**src/rtl/mem_arbiter_if.sv**
```systemverilog
// -----------------------------------------------------------------------------
// mem_arbiter_if
//   Bundles every bus signal around the two-master / one-memory arbiter:
//     s0_*, s1_*  requester ports (req, addr, wdata, wstrobe -> rdata, done, err)
//     mem_*       memory port (ready, addr, wdata, wstrobe -> rdata, done)
//   Modports:
//     slave   the arbiter's view: it serves the requesters and drives the memory
//     master  the surroundings' view: requesters plus the memory itself
// -----------------------------------------------------------------------------
interface mem_arbiter_if;
  // Port 0 (cpu core)
  logic        s0_req;
  logic [31:0] s0_addr;
  logic [31:0] s0_wdata;
  logic        s0_wstrobe;
  logic [31:0] s0_rdata;
  logic        s0_done;
  logic        s0_err;

  // Port 1 (DMA / debug loader)
  logic        s1_req;
  logic [31:0] s1_addr;
  logic [31:0] s1_wdata;
  logic        s1_wstrobe;
  logic [31:0] s1_rdata;
  logic        s1_done;
  logic        s1_err;

  // Memory side
  logic        mem_ready;
  logic [31:0] mem_addr;
  logic [31:0] mem_wdata;
  logic        mem_wstrobe;
  logic [31:0] mem_rdata;
  logic        mem_done;

  modport slave (
    input  s0_req, s0_addr, s0_wdata, s0_wstrobe,
    output s0_rdata, s0_done, s0_err,
    input  s1_req, s1_addr, s1_wdata, s1_wstrobe,
    output s1_rdata, s1_done, s1_err,
    output mem_ready, mem_addr, mem_wdata, mem_wstrobe,
    input  mem_rdata, mem_done
  );

  modport master (
    output s0_req, s0_addr, s0_wdata, s0_wstrobe,
    input  s0_rdata, s0_done, s0_err,
    output s1_req, s1_addr, s1_wdata, s1_wstrobe,
    input  s1_rdata, s1_done, s1_err,
    input  mem_ready, mem_addr, mem_wdata, mem_wstrobe,
    output mem_rdata, mem_done
  );
endinterface

```
**src/rtl/mem_arbiter.sv**
```systemverilog
// -----------------------------------------------------------------------------
// mem_arbiter
//   Two-master, one-slave arbiter for the shared 32-bit memory bus. One
//   transaction is granted at a time; the granted master's request is muxed
//   onto the memory port and the completion is routed back to it. A watchdog
//   terminates transactions the memory never completes (done + err).
// Parameters
//   FIXED_PRIO      1: port 0 always wins contention, 0: round-robin
//   TIMEOUT_CYCLES  BUSY cycles before forced termination, 0 disables
//   TMR_W           watchdog counter width, TIMEOUT_CYCLES < 2**TMR_W
// Ports
//   clk   system clock, rising edge
//   rst   synchronous active-high reset
//   bus   mem_arbiter_if.slave: requester ports s0/s1 and the memory port
// -----------------------------------------------------------------------------
module mem_arbiter #(
  parameter int unsigned FIXED_PRIO     = 0,
  parameter int unsigned TIMEOUT_CYCLES = 64,
  parameter int unsigned TMR_W          = 8
) (
  input  logic         clk,
  input  logic         rst,
  mem_arbiter_if.slave bus
);

  typedef enum logic {
    IDLE = 1'b0,
    BUSY = 1'b1
  } state_e;

  localparam bit               WDOG_EN  = (TIMEOUT_CYCLES != 0);
  localparam logic [TMR_W-1:0] TMR_LAST = WDOG_EN ? TMR_W'(TIMEOUT_CYCLES - 1) : '0;

  state_e           state_q, state_d;
  logic             grant_q, grant_d;            // 0: port 0, 1: port 1
  logic             last_grant_q, last_grant_d;  // port of the last completed transaction
  logic [TMR_W-1:0] tmr_q, tmr_d;

  logic xact_end;   // transaction finishes this cycle
  logic xact_err;   // ... and it was ended by the watchdog
  logic done_vld;
  logic busy;

  // NOTE: every variable assigned in an always_comb gets a default on entry,
  // so no path can leave it unassigned and infer a latch.
  always_comb begin
    state_d      = state_q;
    grant_d      = grant_q;
    last_grant_d = last_grant_q;
    tmr_d        = tmr_q;
    xact_end     = 1'b0;
    xact_err     = 1'b0;

    case (state_q)
      IDLE: begin
        // mem_done here is deliberately ignored.
        if (bus.s0_req || bus.s1_req) begin
          state_d = BUSY;
          tmr_d   = '0;
          if (bus.s0_req && bus.s1_req) begin
            // Round-robin favours the port that did not complete last.
            grant_d = (FIXED_PRIO != 0) ? 1'b0 : ~last_grant_q;
          end else begin
            grant_d = bus.s1_req;
          end
        end
      end

      BUSY: begin
        // A real completion wins over a watchdog expiry in the same cycle.
        if (bus.mem_done) begin
          xact_end     = 1'b1;
          last_grant_d = grant_q;
          state_d      = IDLE;
        end else if (WDOG_EN && (tmr_q == TMR_LAST)) begin
          xact_end     = 1'b1;
          xact_err     = 1'b1;
          last_grant_d = grant_q;
          state_d      = IDLE;
        end else begin
          tmr_d = tmr_q + TMR_W'(1);
        end
      end

      default: state_d = IDLE;
    endcase
  end

  // NOTE: state registers use non-blocking assignments so every flop samples
  // the pre-edge values of the others, independent of process ordering.
  always_ff @(posedge clk) begin
    if (rst) begin
      state_q      <= IDLE;
      grant_q      <= 1'b0;
      last_grant_q <= 1'b1;   // port 0 wins the first contention
      tmr_q        <= '0;
    end else begin
      state_q      <= state_d;
      grant_q      <= grant_d;
      last_grant_q <= last_grant_d;
      tmr_q        <= tmr_d;
    end
  end

  assign busy = (state_q == BUSY);

  // A reset landing on the completing cycle abandons the transaction, so the
  // completion must not escape to the requester.
  assign done_vld = xact_end & ~rst;

  // Memory port: the granted master's request, zero outside BUSY.
  assign bus.mem_ready   = busy;
  assign bus.mem_addr    = busy ? (grant_q ? bus.s1_addr  : bus.s0_addr)  : '0;
  assign bus.mem_wdata   = busy ? (grant_q ? bus.s1_wdata : bus.s0_wdata) : '0;
  assign bus.mem_wstrobe = busy & (grant_q ? bus.s1_wstrobe : bus.s0_wstrobe);

  // Read data is broadcast; done is what qualifies it.
  assign bus.s0_rdata = bus.mem_rdata;
  assign bus.s1_rdata = bus.mem_rdata;

  assign bus.s0_done = done_vld & ~grant_q;
  assign bus.s1_done = done_vld &  grant_q;
  assign bus.s0_err  = done_vld & xact_err & ~grant_q;
  assign bus.s1_err  = done_vld & xact_err &  grant_q;

endmodule
```
**src/flat_wrapper.sv**
```systemverilog
// flat-port wrapper written by rule: the top's interface ports become plain ports
module mem_arbiter_flat 
#(
  parameter int unsigned FIXED_PRIO     = 0,
  parameter int unsigned TIMEOUT_CYCLES = 64,
  parameter int unsigned TMR_W          = 8
)
  (clk, rst, bus_s0_req, bus_s0_addr, bus_s0_wdata, bus_s0_wstrobe, bus_s0_rdata, bus_s0_done, bus_s0_err, bus_s1_req, bus_s1_addr, bus_s1_wdata, bus_s1_wstrobe, bus_s1_rdata, bus_s1_done, bus_s1_err, bus_mem_ready, bus_mem_addr, bus_mem_wdata, bus_mem_wstrobe, bus_mem_rdata, bus_mem_done);
  mem_arbiter_if bus_i ();
  input  logic clk;
  input  logic rst;
  input wire logic [$bits(bus_i.s0_req)-1:0] bus_s0_req;
  input wire logic [$bits(bus_i.s0_addr)-1:0] bus_s0_addr;
  input wire logic [$bits(bus_i.s0_wdata)-1:0] bus_s0_wdata;
  input wire logic [$bits(bus_i.s0_wstrobe)-1:0] bus_s0_wstrobe;
  output wire logic [$bits(bus_i.s0_rdata)-1:0] bus_s0_rdata;
  output wire logic [$bits(bus_i.s0_done)-1:0] bus_s0_done;
  output wire logic [$bits(bus_i.s0_err)-1:0] bus_s0_err;
  input wire logic [$bits(bus_i.s1_req)-1:0] bus_s1_req;
  input wire logic [$bits(bus_i.s1_addr)-1:0] bus_s1_addr;
  input wire logic [$bits(bus_i.s1_wdata)-1:0] bus_s1_wdata;
  input wire logic [$bits(bus_i.s1_wstrobe)-1:0] bus_s1_wstrobe;
  output wire logic [$bits(bus_i.s1_rdata)-1:0] bus_s1_rdata;
  output wire logic [$bits(bus_i.s1_done)-1:0] bus_s1_done;
  output wire logic [$bits(bus_i.s1_err)-1:0] bus_s1_err;
  output wire logic [$bits(bus_i.mem_ready)-1:0] bus_mem_ready;
  output wire logic [$bits(bus_i.mem_addr)-1:0] bus_mem_addr;
  output wire logic [$bits(bus_i.mem_wdata)-1:0] bus_mem_wdata;
  output wire logic [$bits(bus_i.mem_wstrobe)-1:0] bus_mem_wstrobe;
  input wire logic [$bits(bus_i.mem_rdata)-1:0] bus_mem_rdata;
  input wire logic [$bits(bus_i.mem_done)-1:0] bus_mem_done;
  assign bus_i.s0_req = bus_s0_req;
  assign bus_i.s0_addr = bus_s0_addr;
  assign bus_i.s0_wdata = bus_s0_wdata;
  assign bus_i.s0_wstrobe = bus_s0_wstrobe;
  assign bus_s0_rdata = bus_i.s0_rdata;
  assign bus_s0_done = bus_i.s0_done;
  assign bus_s0_err = bus_i.s0_err;
  assign bus_i.s1_req = bus_s1_req;
  assign bus_i.s1_addr = bus_s1_addr;
  assign bus_i.s1_wdata = bus_s1_wdata;
  assign bus_i.s1_wstrobe = bus_s1_wstrobe;
  assign bus_s1_rdata = bus_i.s1_rdata;
  assign bus_s1_done = bus_i.s1_done;
  assign bus_s1_err = bus_i.s1_err;
  assign bus_mem_ready = bus_i.mem_ready;
  assign bus_mem_addr = bus_i.mem_addr;
  assign bus_mem_wdata = bus_i.mem_wdata;
  assign bus_mem_wstrobe = bus_i.mem_wstrobe;
  assign bus_i.mem_rdata = bus_mem_rdata;
  assign bus_i.mem_done = bus_mem_done;
  mem_arbiter #(.FIXED_PRIO(FIXED_PRIO), .TIMEOUT_CYCLES(TIMEOUT_CYCLES), .TMR_W(TMR_W)) u_core (.clk(clk), .rst(rst), .bus(bus_i));
endmodule
```
**config.mk**
```make
export PLATFORM = asap7
export DESIGN_NAME = mem_arbiter_flat
export DESIGN_NICKNAME = d
export VERILOG_FILES = /design/src/rtl/mem_arbiter_if.sv /design/src/rtl/mem_arbiter.sv /design/src/flat_wrapper.sv
export SDC_FILE = /design/constraint.sdc
export NUM_CORES = 1
export LEC_CHECK = 0
export BUFFER_PORTS_ARGS = -buffer_cell BUFx2_ASAP7_75t_R
export CORE_ASPECT_RATIO = 0.9
export CORE_UTILIZATION = 37
export CORNER = WC
export DETAILED_ROUTE_END_ITERATION = 8
export PLACE_DENSITY = 0.83
export SLEW_MARGIN = 20
export SYNTH_ARGS = -nofsm -noshare
export SYNTH_HDL_FRONTEND = slang
export SYNTH_SLANG_ARGS = --single-unit
export TNS_END_PERCENT = 30
```
**constraint.sdc**
```tcl
# times in ps, capacitances in fF
create_clock -name clk -period 580 [get_ports clk]
set_input_delay 116 -clock clk [delete_from_list [all_inputs] [get_ports clk]]
set_output_delay 116 -clock clk [all_outputs]
set_load 2 [all_outputs]
```
After elaboration in Yosys (flattened, before gate mapping)
Index checks and enable logic that the tools add are counted.
{"block": "op_classes", "addsub": 1, "n_eq_ne": 4, "mux": 21, "bitwise_logic": 11, "n_reduce_logical": 6}
{"cell": "32-bit two-way mux", "count": 4}
{"cell": "8-bit two-way mux", "count": 3}
{"cell": "8-bit one-hot mux with 2 select lines", "count": 1}
{"cell": "1-bit two-way mux", "count": 12}
{"cell": "8-bit by 1-bit adder with 8-bit output (second input constant)", "count": 1}
{"cell": "8-bit by 6-bit == test with 1-bit output (second input constant)", "count": 1}
{"cell": "1-bit AND", "count": 7}
{"cell": "2-bit inequality test (second input constant)", "count": 2}
{"cell": "1-bit inverter", "count": 4}
{"cell": "2-bit AND reduction", "count": 2}
{"cell": "3-bit AND reduction", "count": 1}
{"cell": "2-bit by 1-bit inequality test with 1-bit output (second input constant)", "count": 1}
{"cell": "1-bit one-hot mux with 2 select lines", "count": 1}
{"cell": "2-bit nonzero test", "count": 1}
{"cell": "1-bit logical AND", "count": 1}
{"cell": "1-bit logical OR", "count": 1}
{"block": "word_totals", "ff_bits": 11, "out_inout_bits": 134}

Depth between registers and ports, before layout
Gate-level depths: netlist (run 1).
{"block": "depth", "depth_word": 7, "ltp_mapped": 6}

Worst setup path before layout (run 1)
No wires, ideal clock.
{"block": "synth_timing", "path_type": "register -> output", "start": "reg u_core.tmr_q[0]", "end": "out bus_s0_done", "arrival_time_ps": 368.8, "path_slack_ps": 95.2, "stages_incl_launch_ff": 7, "path_buffers": 2, "path_cell_list": "DFFHQNx1 OR5x1 BUFx6f OA31x2 BUFx6f OR3x1 INVx1"}
{"block": "synth_via", "elab_chain_len": 6}
{"element": "start, declared", "line": "mem_arbiter.sv:37", "source": "logic [TMR_W-1:0] tmr_q, tmr_d;"}
{"element": "start signal, assigned", "line": "mem_arbiter.sv:101", "source": "tmr_q <= tmr_d;"}
{"element": "8-bit by 6-bit == test with 1-bit output", "line": "mem_arbiter.sv:75", "source": "end else if (WDOG_EN && (tmr_q == TMR_LAST)) begin"}
{"element": "1-bit two-way mux", "line": "mem_arbiter.sv:75"}
{"element": "1-bit two-way mux", "line": "mem_arbiter.sv:71", "source": "if (bus.mem_done) begin"}
{"element": "1-bit two-way mux", "line": "mem_arbiter.sv:54", "source": "case (state_q)"}
{"element": "1-bit AND", "line": "mem_arbiter.sv:109", "source": "assign done_vld = xact_end & ~rst;"}
{"element": "1-bit AND", "line": "mem_arbiter.sv:121", "source": "assign bus.s0_done = done_vld & ~grant_q;"}
{"element": "end, declared", "line": "flat_wrapper.sv:17", "source": "output wire logic [$bits(bus_i.s0_done)-1:0] bus_s0_done;"}
Every way passes these cells.

Worst setup path in the final report (run 1)
{"block": "layout_timing", "start": "reg u_core.tmr_q[3]", "end": "out bus_s1_done"}
{"block": "layout_via", "elab_chain_len": 6}
{"element": "8-bit by 6-bit == test with 1-bit output", "line": "mem_arbiter.sv:75"}
{"element": "1-bit two-way mux", "line": "mem_arbiter.sv:75"}
{"element": "1-bit two-way mux", "line": "mem_arbiter.sv:71"}
{"element": "1-bit two-way mux", "line": "mem_arbiter.sv:54"}
{"element": "1-bit AND", "line": "mem_arbiter.sv:109"}
{"element": "1-bit AND", "line": "mem_arbiter.sv:122", "source": "assign bus.s1_done = done_vld & grant_q;"}
{"element": "end, declared", "line": "flat_wrapper.sv:24", "source": "output wire logic [$bits(bus_i.s1_done)-1:0] bus_s1_done;"}
Every way passes these cells.

==> run summary, run 1 <==
status - complete, no violations
initial core utilization - 38.0%
hold crit path type - register to register
HP Start - u_core.last_grant_q
top achievable clock speed - 1780 MHz
fin cells - 567
Synth Register Bits - 11
1st-pass router iterations - 3
DIE AREA - 135 um^2
maximum clock insertion buffer count - 2
CTS sink cnt - 11
RSZ-0062 raised after global routing - false
Final period util - 97.0%
drt total wl - 1030 um
DR iter-0 viols - 45
share of the synthesized area in the top cell type - 33.3%
Die Height - 11.1 um
Worst Setup End Kind - primary output
H-Tree Depth - 1
Pwr Total - 0.0000963 W
I/O Buffers - 204
final hold vios - 0
I/O Pins - 301
max cap viols - 0
measured slew at the worst slew-check pin - 173 ps
CTS clock-pin slew for the worst setup and hold paths - 32 ps
Slew headroom - 46.0%
global-route wire length before repair - 1530 um
CTS tree - done
worst-path fanout max - 14
final core occ - 50.5%
Avg Cell Area, Syn - 0.0916 um^2
Residual DRC - 0
placed cell count - 559
IR drop worst, VDD - 0.614 mV
Skew-Pair Late Insertion Delay - 59 ps
Die W - 12.1 um
cells after synthesis - 373
min Tclk post-route - 562 ps
vias - 3481
Static Leakage - 619 nW
Cell variety after synth - 23
Hold Buf Count CTS - 0
cell row count - 33
nets - 669
CP Class - register to primary output
Core Region - 90.0 um^2
CTS buffer count - 3
r2r setup slk - 164 ps
worst reg2reg startpoint - u_core.tmr_q[3]
total congestion overflow - 0
sum of negative setup slack - 0 ps
Post-Syn Area - 34.2 um^2
wire per inst - 1.81 um
Worst Clk Skew - 4.15 ps
Yosys top cell by area - AND2x2
GPL Wtd Cong - 0.532
Worst EP required - 464 ps
Final ANT Viol Nets - 0
hpwl dp - 860 um
largest net degree at the start of global routing - 50
syn nets - 540
power density over the cells - 2120 mW/mm^2
via/cell ratio - 6.14
Seq/Total Area, Yosys - 9.39%
GRT Overall Usage - 8.53%
CTS root buf - BUFx2
largest cells by area after synthesis - AND2x2 (33%), BUFx2 (19%), AO21x1 (17%), DFFHQNx1 (9.4%), OA211x2 (2.7%)
share of layout cells above drive strength 1 - 75.0%
vias in the first global route - 3391
max-slew violations - 0
Yosys warnings - 1
synthesis-to-layout area growth - 32.9%
# diodes - 0
CP startpoint kind - register
worst path arrival time - 446 ps
CP Launch Point - u_core.tmr_q[3]
final setup fails - 0
[cells in the mapped netlist, drive strengths merged]
library cell	n
OR4	5
AO221	1
INV	15
OA31	1
AO21	68
OAI22	4
BUF	92
DFFHQN	11
AND5	1
OR2	8
OA21	2
OAI21	5
OR5	2
OR3	9
NAND2	6
AND2	130
NOR2	4
OA211	8
NOR3	1
[metal layers]
metal | up-vias | wire (um) | GRT usage, %
M5 | 40 | 131 | 5.59
M7 | - | 0 | 0
M3 | 272 | 410 | 14.9
M4 | 179 | 123 | 2.32
M1 | 1400 | - | -
M6 | 2 | 21 | 1.88
M2 | 1588 | 338 | 18.2
[final cells by class]
type / instances / area (um^2)
inverter: 15 / 0.700
tap: 66 / 1.92
multi-input combinational: 255 / 23.4
sequential: 11 / 3.22
clock buffer: 4 / 0.292
timing repair buffer: 216 / 15.8
fill: 511 / 44.6
[flip-flops by register name, indices dropped and copies added (netlist names)]
name                  count
u_core.bus.mem_ready      1
u_core.grant_q            1
u_core.last_grant_q       1
u_core.tmr_q              8
[cells in the final DEF (no fill, tap or decap)]
| cell type | count |
|---|---|
| OAI22x1 | 4 |
| NOR2x1 | 4 |
| BUFx3 | 3 |
| INVx1 | 13 |
| AND5x1 | 1 |
| OR4x2 | 2 |
| BUFx5 | 1 |
| DFFHQNx2 | 1 |
| OAI21x1 | 5 |
| INVx2 | 1 |
| AO21x1 | 68 |
| OA31x2 | 1 |
| NOR3x1 | 1 |
| BUFx2 | 216 |
| OR2x2 | 8 |
| AND2x2 | 130 |
| OR5x2 | 2 |
| AO221x1 | 1 |
| OA21x2 | 2 |
| DFFHQNx1 | 10 |
| NAND2x1 | 6 |
| INVx3 | 1 |
| OR3x1 | 9 |
| OA211x2 | 8 |
| OR4x1 | 3 |
[critical path, stage by stage (launching register included)]
cell	delay (ps)
DFFHQNx1	95
OR5x2	116
OA31x2	72
OR3x1	54
INVx1	15
BUFx2	32
[kinds of logic after synthesis]
logic type,after synthesis,share of synthesized area [%]
buf+inv,107,22.1
compound gates,89,25.2
flops,11,9.39
simple gates,166,43.3
[report_power, final]
group          internal (W)  switching (W)   total, W
Clock            0.00000543     0.00000576  0.0000112
Sequential        0.0000183    0.000000943  0.0000193
Combinational     0.0000394      0.0000258  0.0000658
Total             0.0000632      0.0000325  0.0000963
[what timing repair did]
action                     CTS  global route
resized for setup            0             1
setup buffers                0             4
setup endpoints to repair    0             2
[final timing paths]
kind	end	cells after the start
min	u_core.last_grant_q	2
max reg2reg	u_core.tmr_q[0]	4
min reg2reg	u_core.last_grant_q	2
max	bus_s1_done	5
[metrics by stage]
step | cell area, um^2 | hold slack [ps] | worst slack, ps
finish | 45.4 | 105 | 17.5
global route | 45.4 | 108 | 5.26
CTS | 45.1 | 105 | 5.64
detailed placement | 44.8 | 105 | 75.6
global placement | 44.8 | 103 | 81.9
floorplan | 34.2 | 99.1 | 95.2
Note: power is estimated with default switching activity, not from simulation.
==> run 2, diff against run 1 <==
PLACE_DENSITY = 0.91   (was 0.83)
==> run 2 against run 1 <==
Compared with the run above: first-iteration DRC count increased by 18%; via count increased by 1.1%; final area increased by 0.39%; hold slack got worse by 0.17 ps; clock skew decreased by 0.18 ps; non-clock buffer count decreased by 2; sequential cell count unchanged; power increased by 0.89%; sequential power about the same; die area unchanged.
==> run summary, run 2 (synthesized netlist as in run 1, its figures left out) <==
Core Region - 90.0 um^2
synthesis-to-layout area growth - 33.4%
hpwl dp - 850 um
final core occ - 50.7%
worst-path fanout max - 14
slowest stage cell, crit path - OR5x2
switching share of power - 33.7%
Skew-Pair Late Insertion Delay - 59 ps
critical path, cell by cell - OR5x2 > OA31x2 > OR3x1 > INVx1 > BUFx2
Largest Register - u_core.tmr_q
Static Leakage - 630 nW
HP Start - u_core.last_grant_q
wire per inst - 1.81 um
final hold vios - 0
status - complete, no violations
hold crit path type - register to register
Seq pwr share - 19.6%
I/O Pins - 301
Hold Buf Count CTS - 0
GPL Wtd Cong - 0.531
clock share of power - 11.4%
1st-pass router iterations - 3
largest delay contributor family on the critical path - simple AND/OR/NAND/NOR gates
CTS clock-pin slew for the worst setup and hold paths - 30 ps
CP Launch Point - u_core.tmr_q[2]
switching power - 0.0000327 W
cell row count - 33
min Tclk post-route - 566 ps
I/O Buffers - 204
Worst Clk Skew - 3.97 ps
final setup fails - 0
area of the multi-input gates - 23.4 um^2
M2 wire length - 338 um
Final period util - 97.5%
max reg flops - 8
RSZ-0062 raised after global routing - false
M3 WL - 405 um
IR drop worst, VDD - 0.671 mV
DR iter-0 viols - 53
Die Height - 11.1 um
Final ANT Viol Nets - 0
total congestion overflow - 0
final worst slack - 14.5 ps
DIE AREA - 135 um^2
most frequent cells in the layout - BUFx2 (214), AND2x2 (130), AO21x1 (68), INVx1 (13), DFFHQNx1 (10)
CTS tree - done
Die W - 12.1 um
pre-CTS WS - 71.1 ps
CTS root buf - BUFx2
via/cell ratio - 6.23
Slew headroom - 46.4%
WP buf/inv - 2
power density over the cells - 2130 mW/mm^2
nets - 667
register area - 3.22 um^2
Worst EP required - 464 ps
measured slew at the worst slew-check pin - 172 ps
worst path arrival time - 450 ps
Worst Setup End Kind - primary output
CTS buffer count - 3
Critical Path Max Stage Delay - 114 ps
# diodes - 0
CTS sink cnt - 11
max cap viols - 0
Routed M4 length - 126 um
Residual DRC - 0
top achievable clock speed - 1770 MHz
vias in the first global route - 3491
H-Tree Depth - 1
GRT Overall Usage - 8.66%
Int Pwr - 0.0000638 W
CP startpoint kind - register
drt total wl - 1020 um
maximum clock insertion buffer count - 2
CP Class - register to primary output
sum of negative setup slack - 0 ps
fill cell count - 460
commonest non-fill, non-tap cell in the layout - BUFx2
global-route wire length before repair - 1580 um
share of layout cells above drive strength 1 - 74.9%
initial core utilization - 38.0%
largest net degree at the start of global routing - 70
Pwr Total - 0.0000971 W
max-slew violations - 0
worst reg2reg startpoint - u_core.bus.mem_ready
vias - 3519
Comb power frac - 69.1%
[run 2: layout make-up]
cell class | instances | area share (%)
inverters | 15 | 1.54
multi-input cells | 255 | 51.4
clock buffers | 4 | 0.640
well taps | 66 | 4.22
repair buffers | 214 | 35.1
flip-flops and latches | 11 | 7.07
[run 2: worst register-to-register path, stage by stage (launching register included)]
cell,delay (ps)
DFFHQNx1,124
INVx2,24
BUFx3,69
OR3x1,86
OA211x2,71
OAI22x1,22
[run 2: routing by layer]
metal / track usage (%) / up-vias / share of wire [%]
M1: - / 1396 / -
M2: 18.4 / 1635 / 33
M3: 15.4 / 278 / 40
M4: 2.41 / 167 / 12
M5: 5.38 / 43 / 13
M6: 2.02 / 0 / 2.1
M7: 0 / - / 0
[run 2: timing repair]
action / CTS / global route
endpoints found under the setup margin: 1 / 2
gates resized for setup: 1 / 0
setup buffers: 0 / 2
[run 2: path summary, 6_finish.rpt]
path / cells after the start / slack [ps] / endpoint
worst min register to register: 2 / 105 / u_core.last_grant_q
worst max register to register: 5 / 161 / u_core.tmr_q[5]
worst min-delay path: 2 / 105 / u_core.last_grant_q
worst max-delay path: 5 / 14 / bus_s0_done
[run 2: power by group through the flow]
stage	sequential (W)	combinational (W)	clock [W]
final	0.0000190	0.0000671	0.0000110
after global routing	0.0000191	0.0000703	0.0000116
after CTS	0.0000190	0.0000663	0.0000112
after detailed placement	0.0000197	0.0000661	0
after global placement	0.0000196	0.0000654	0
after floorplan	0.0000196	0.0000527	0
[run 2: stage by stage]
stage	hold WS (ps)	std cells	instance area [um^2]
6_report	105	565	45.6
5_1_grt	110	565	45.6
4_1_cts	105	561	44.9
3_5_place_dp	104	557	44.6
3_3_place_gp	102	557	44.6
2_1_floorplan	99.1	373	34.2
==> run 3, diff against run 2 <==
==> constraint.sdc (replaced) <==
# times in ps, capacitances in fF
create_clock -name clk -period 580 [get_ports clk]
set_input_delay 58 -clock clk [delete_from_list [all_inputs] [get_ports clk]]
set_output_delay 58 -clock clk [all_outputs]
set_load 2 [all_outputs]
==> run 3 against run 2 <==
Compared with the run above: first-iteration DRC count is 74% higher; combinational power is 2% lower; sequential share of layout area is 0.062 points higher; hold slack worse by 54 ps; critical endpoint is now bus_mem_wdata[2]; final area is 0.86% lower; clock skew is 0.91 ps higher; core utilization is 0.44 points lower.
==> run summary, run 3 (synthesized netlist as in run 1, its figures left out) <==
DIE AREA - 135 um^2
final core occ - 50.2%
Final period util - 95.0%
final setup fails - 0
Static Leakage - 626 nW
CTS tree - done
Residual DRC - 0
total congestion overflow - 0
maximum clock insertion buffer count - 2
Routed M4 length - 143 um
wire per inst - 1.87 um
Hold Buf Count CTS - 0
Comb power frac - 67.6%
DR iter-0 viols - 92
Worst Clk Skew - 4.88 ps
max-slew violations - 0
max cap viols - 0
power density over the cells - 2160 mW/mm^2
cell row count - 33
CTS sink cnt - 11
I/O Buffers - 204
status - complete, no violations
1st-pass router iterations - 4
worst path arrival time - 493 ps
share of layout cells above drive strength 1 - 74.4%
Die W - 12.1 um
fin cells - 559
CTS clock-pin slew for the worst setup and hold paths - 31 ps
measured slew at the worst slew-check pin - 190 ps
# diodes - 0
hold crit path type - input pin to register
most frequent cells in the layout - BUFx2 (208), AND2x2 (130), AO21x1 (68), INVx1 (13), DFFHQNx1 (10)
Slew headroom - 40.7%
switching power - 0.0000331 W
worst-path fanout max - 34
final worst slack - 29.3 ps
vias in the first global route - 3439
Worst EP required - 522 ps
Skew-Pair Late Insertion Delay - 61 ps
I/O Pins - 301
Worst Setup End Kind - primary output
Die Height - 11.1 um
Largest Register - u_core.tmr_q
max reg flops - 8
initial core utilization - 38.0%
vias - 3554
switching share of power - 34.0%
hpwl dp - 859 um
drt total wl - 1040 um
nets - 661
via/cell ratio - 6.36
commonest non-fill, non-tap cell in the layout - BUFx2
Resize count post-CTS - 0
Seq pwr share - 20.5%
CP startpoint kind - register
CTS buffer count - 3
Final ANT Viol Nets - 0
top achievable clock speed - 1820 MHz
IR drop worst, VDD - 0.595 mV
final hold vios - 0
global-route wire length before repair - 1600 um
sum of negative setup slack - 0 ps
Core Region - 90.0 um^2
largest net degree at the start of global routing - 75
min Tclk post-route - 551 ps
M2 wire length - 336 um
M3 WL - 415 um
CP Class - register to primary output
clock share of power - 11.9%
GRT Overall Usage - 8.76%
RSZ-0062 raised after global routing - false
H-Tree Depth - 1
GPL Wtd Cong - 0.554
pre-CTS WS - 117 ps
setup bufs post-CTS - 0
placed cell count - 553
Int Pwr - 0.0000636 W
CTS root buf - BUFx2
synthesis-to-layout area growth - 32.3%
run 3: cell types whose count changed in the layout (fill, tap and decap cells not counted):
cell,before,now
BUFx5,0,1
BUFx12,0,1
BUFx12f,2,0
BUFx2,214,208
BUFx16f,0,1
OR5x1,0,1
BUFx3,2,1
OR5x2,2,1
run 3: worst paths after layout:
path / startpoint / end / slack, ps / cells after the start
max: u_core.grant_q / bus_mem_wdata[2] / 29 / 6
min: rst / u_core.bus.mem_ready / 51 / 2
min reg2reg: u_core.last_grant_q / u_core.last_grant_q / 104 / 2
max reg2reg: u_core.tmr_q[0] / u_core.tmr_q[0] / 127 / 4
run 3: power by group through the flow:
stage                     sequential, W   clock, W  combinational (W)
after global placement        0.0000206          0          0.0000639
final                         0.0000200  0.0000116          0.0000658
after detailed placement      0.0000206          0          0.0000646
after CTS                     0.0000200  0.0000116          0.0000649
after floorplan               0.0000196          0          0.0000527
after global routing          0.0000201  0.0000122          0.0000688
run 3: layout make-up:
class                      instances  area [um^2]
fill                             478         44.8
multi-input combinational        255         23.4
inverter                          15        0.700
tap                               66         1.92
timing repair buffer             208         15.6
sequential                        11         3.22
clock buffer                       4        0.292
run 3: per-stage QoR:
step           area [um^2]  total power [W]  hold slack [ps]
2_1_floorplan         34.2        0.0000723             74.6
3_3_place_gp          44.3        0.0000845              103
3_5_place_dp          44.3        0.0000853              104
4_1_cts               44.6        0.0000965             49.4
5_1_grt               45.2         0.000101             50.2
6_report              45.2        0.0000974             50.6
run 3: worst max-delay path, stage by stage (launching register included):
cell	delay [ps]
DFFHQNx2	146
INVx3	61
BUFx12	64
BUFx16f	41
AO21x1	40
AND2x2	29
BUFx2	35
run 3: per-layer routing:
layer,vias to the layer above,GRT usage (%)
M7,-,0
M6,2,2.02
M5,41,4.94
M4,172,2.96
M3,316,15.4
M2,1639,18.8
M1,1384,-
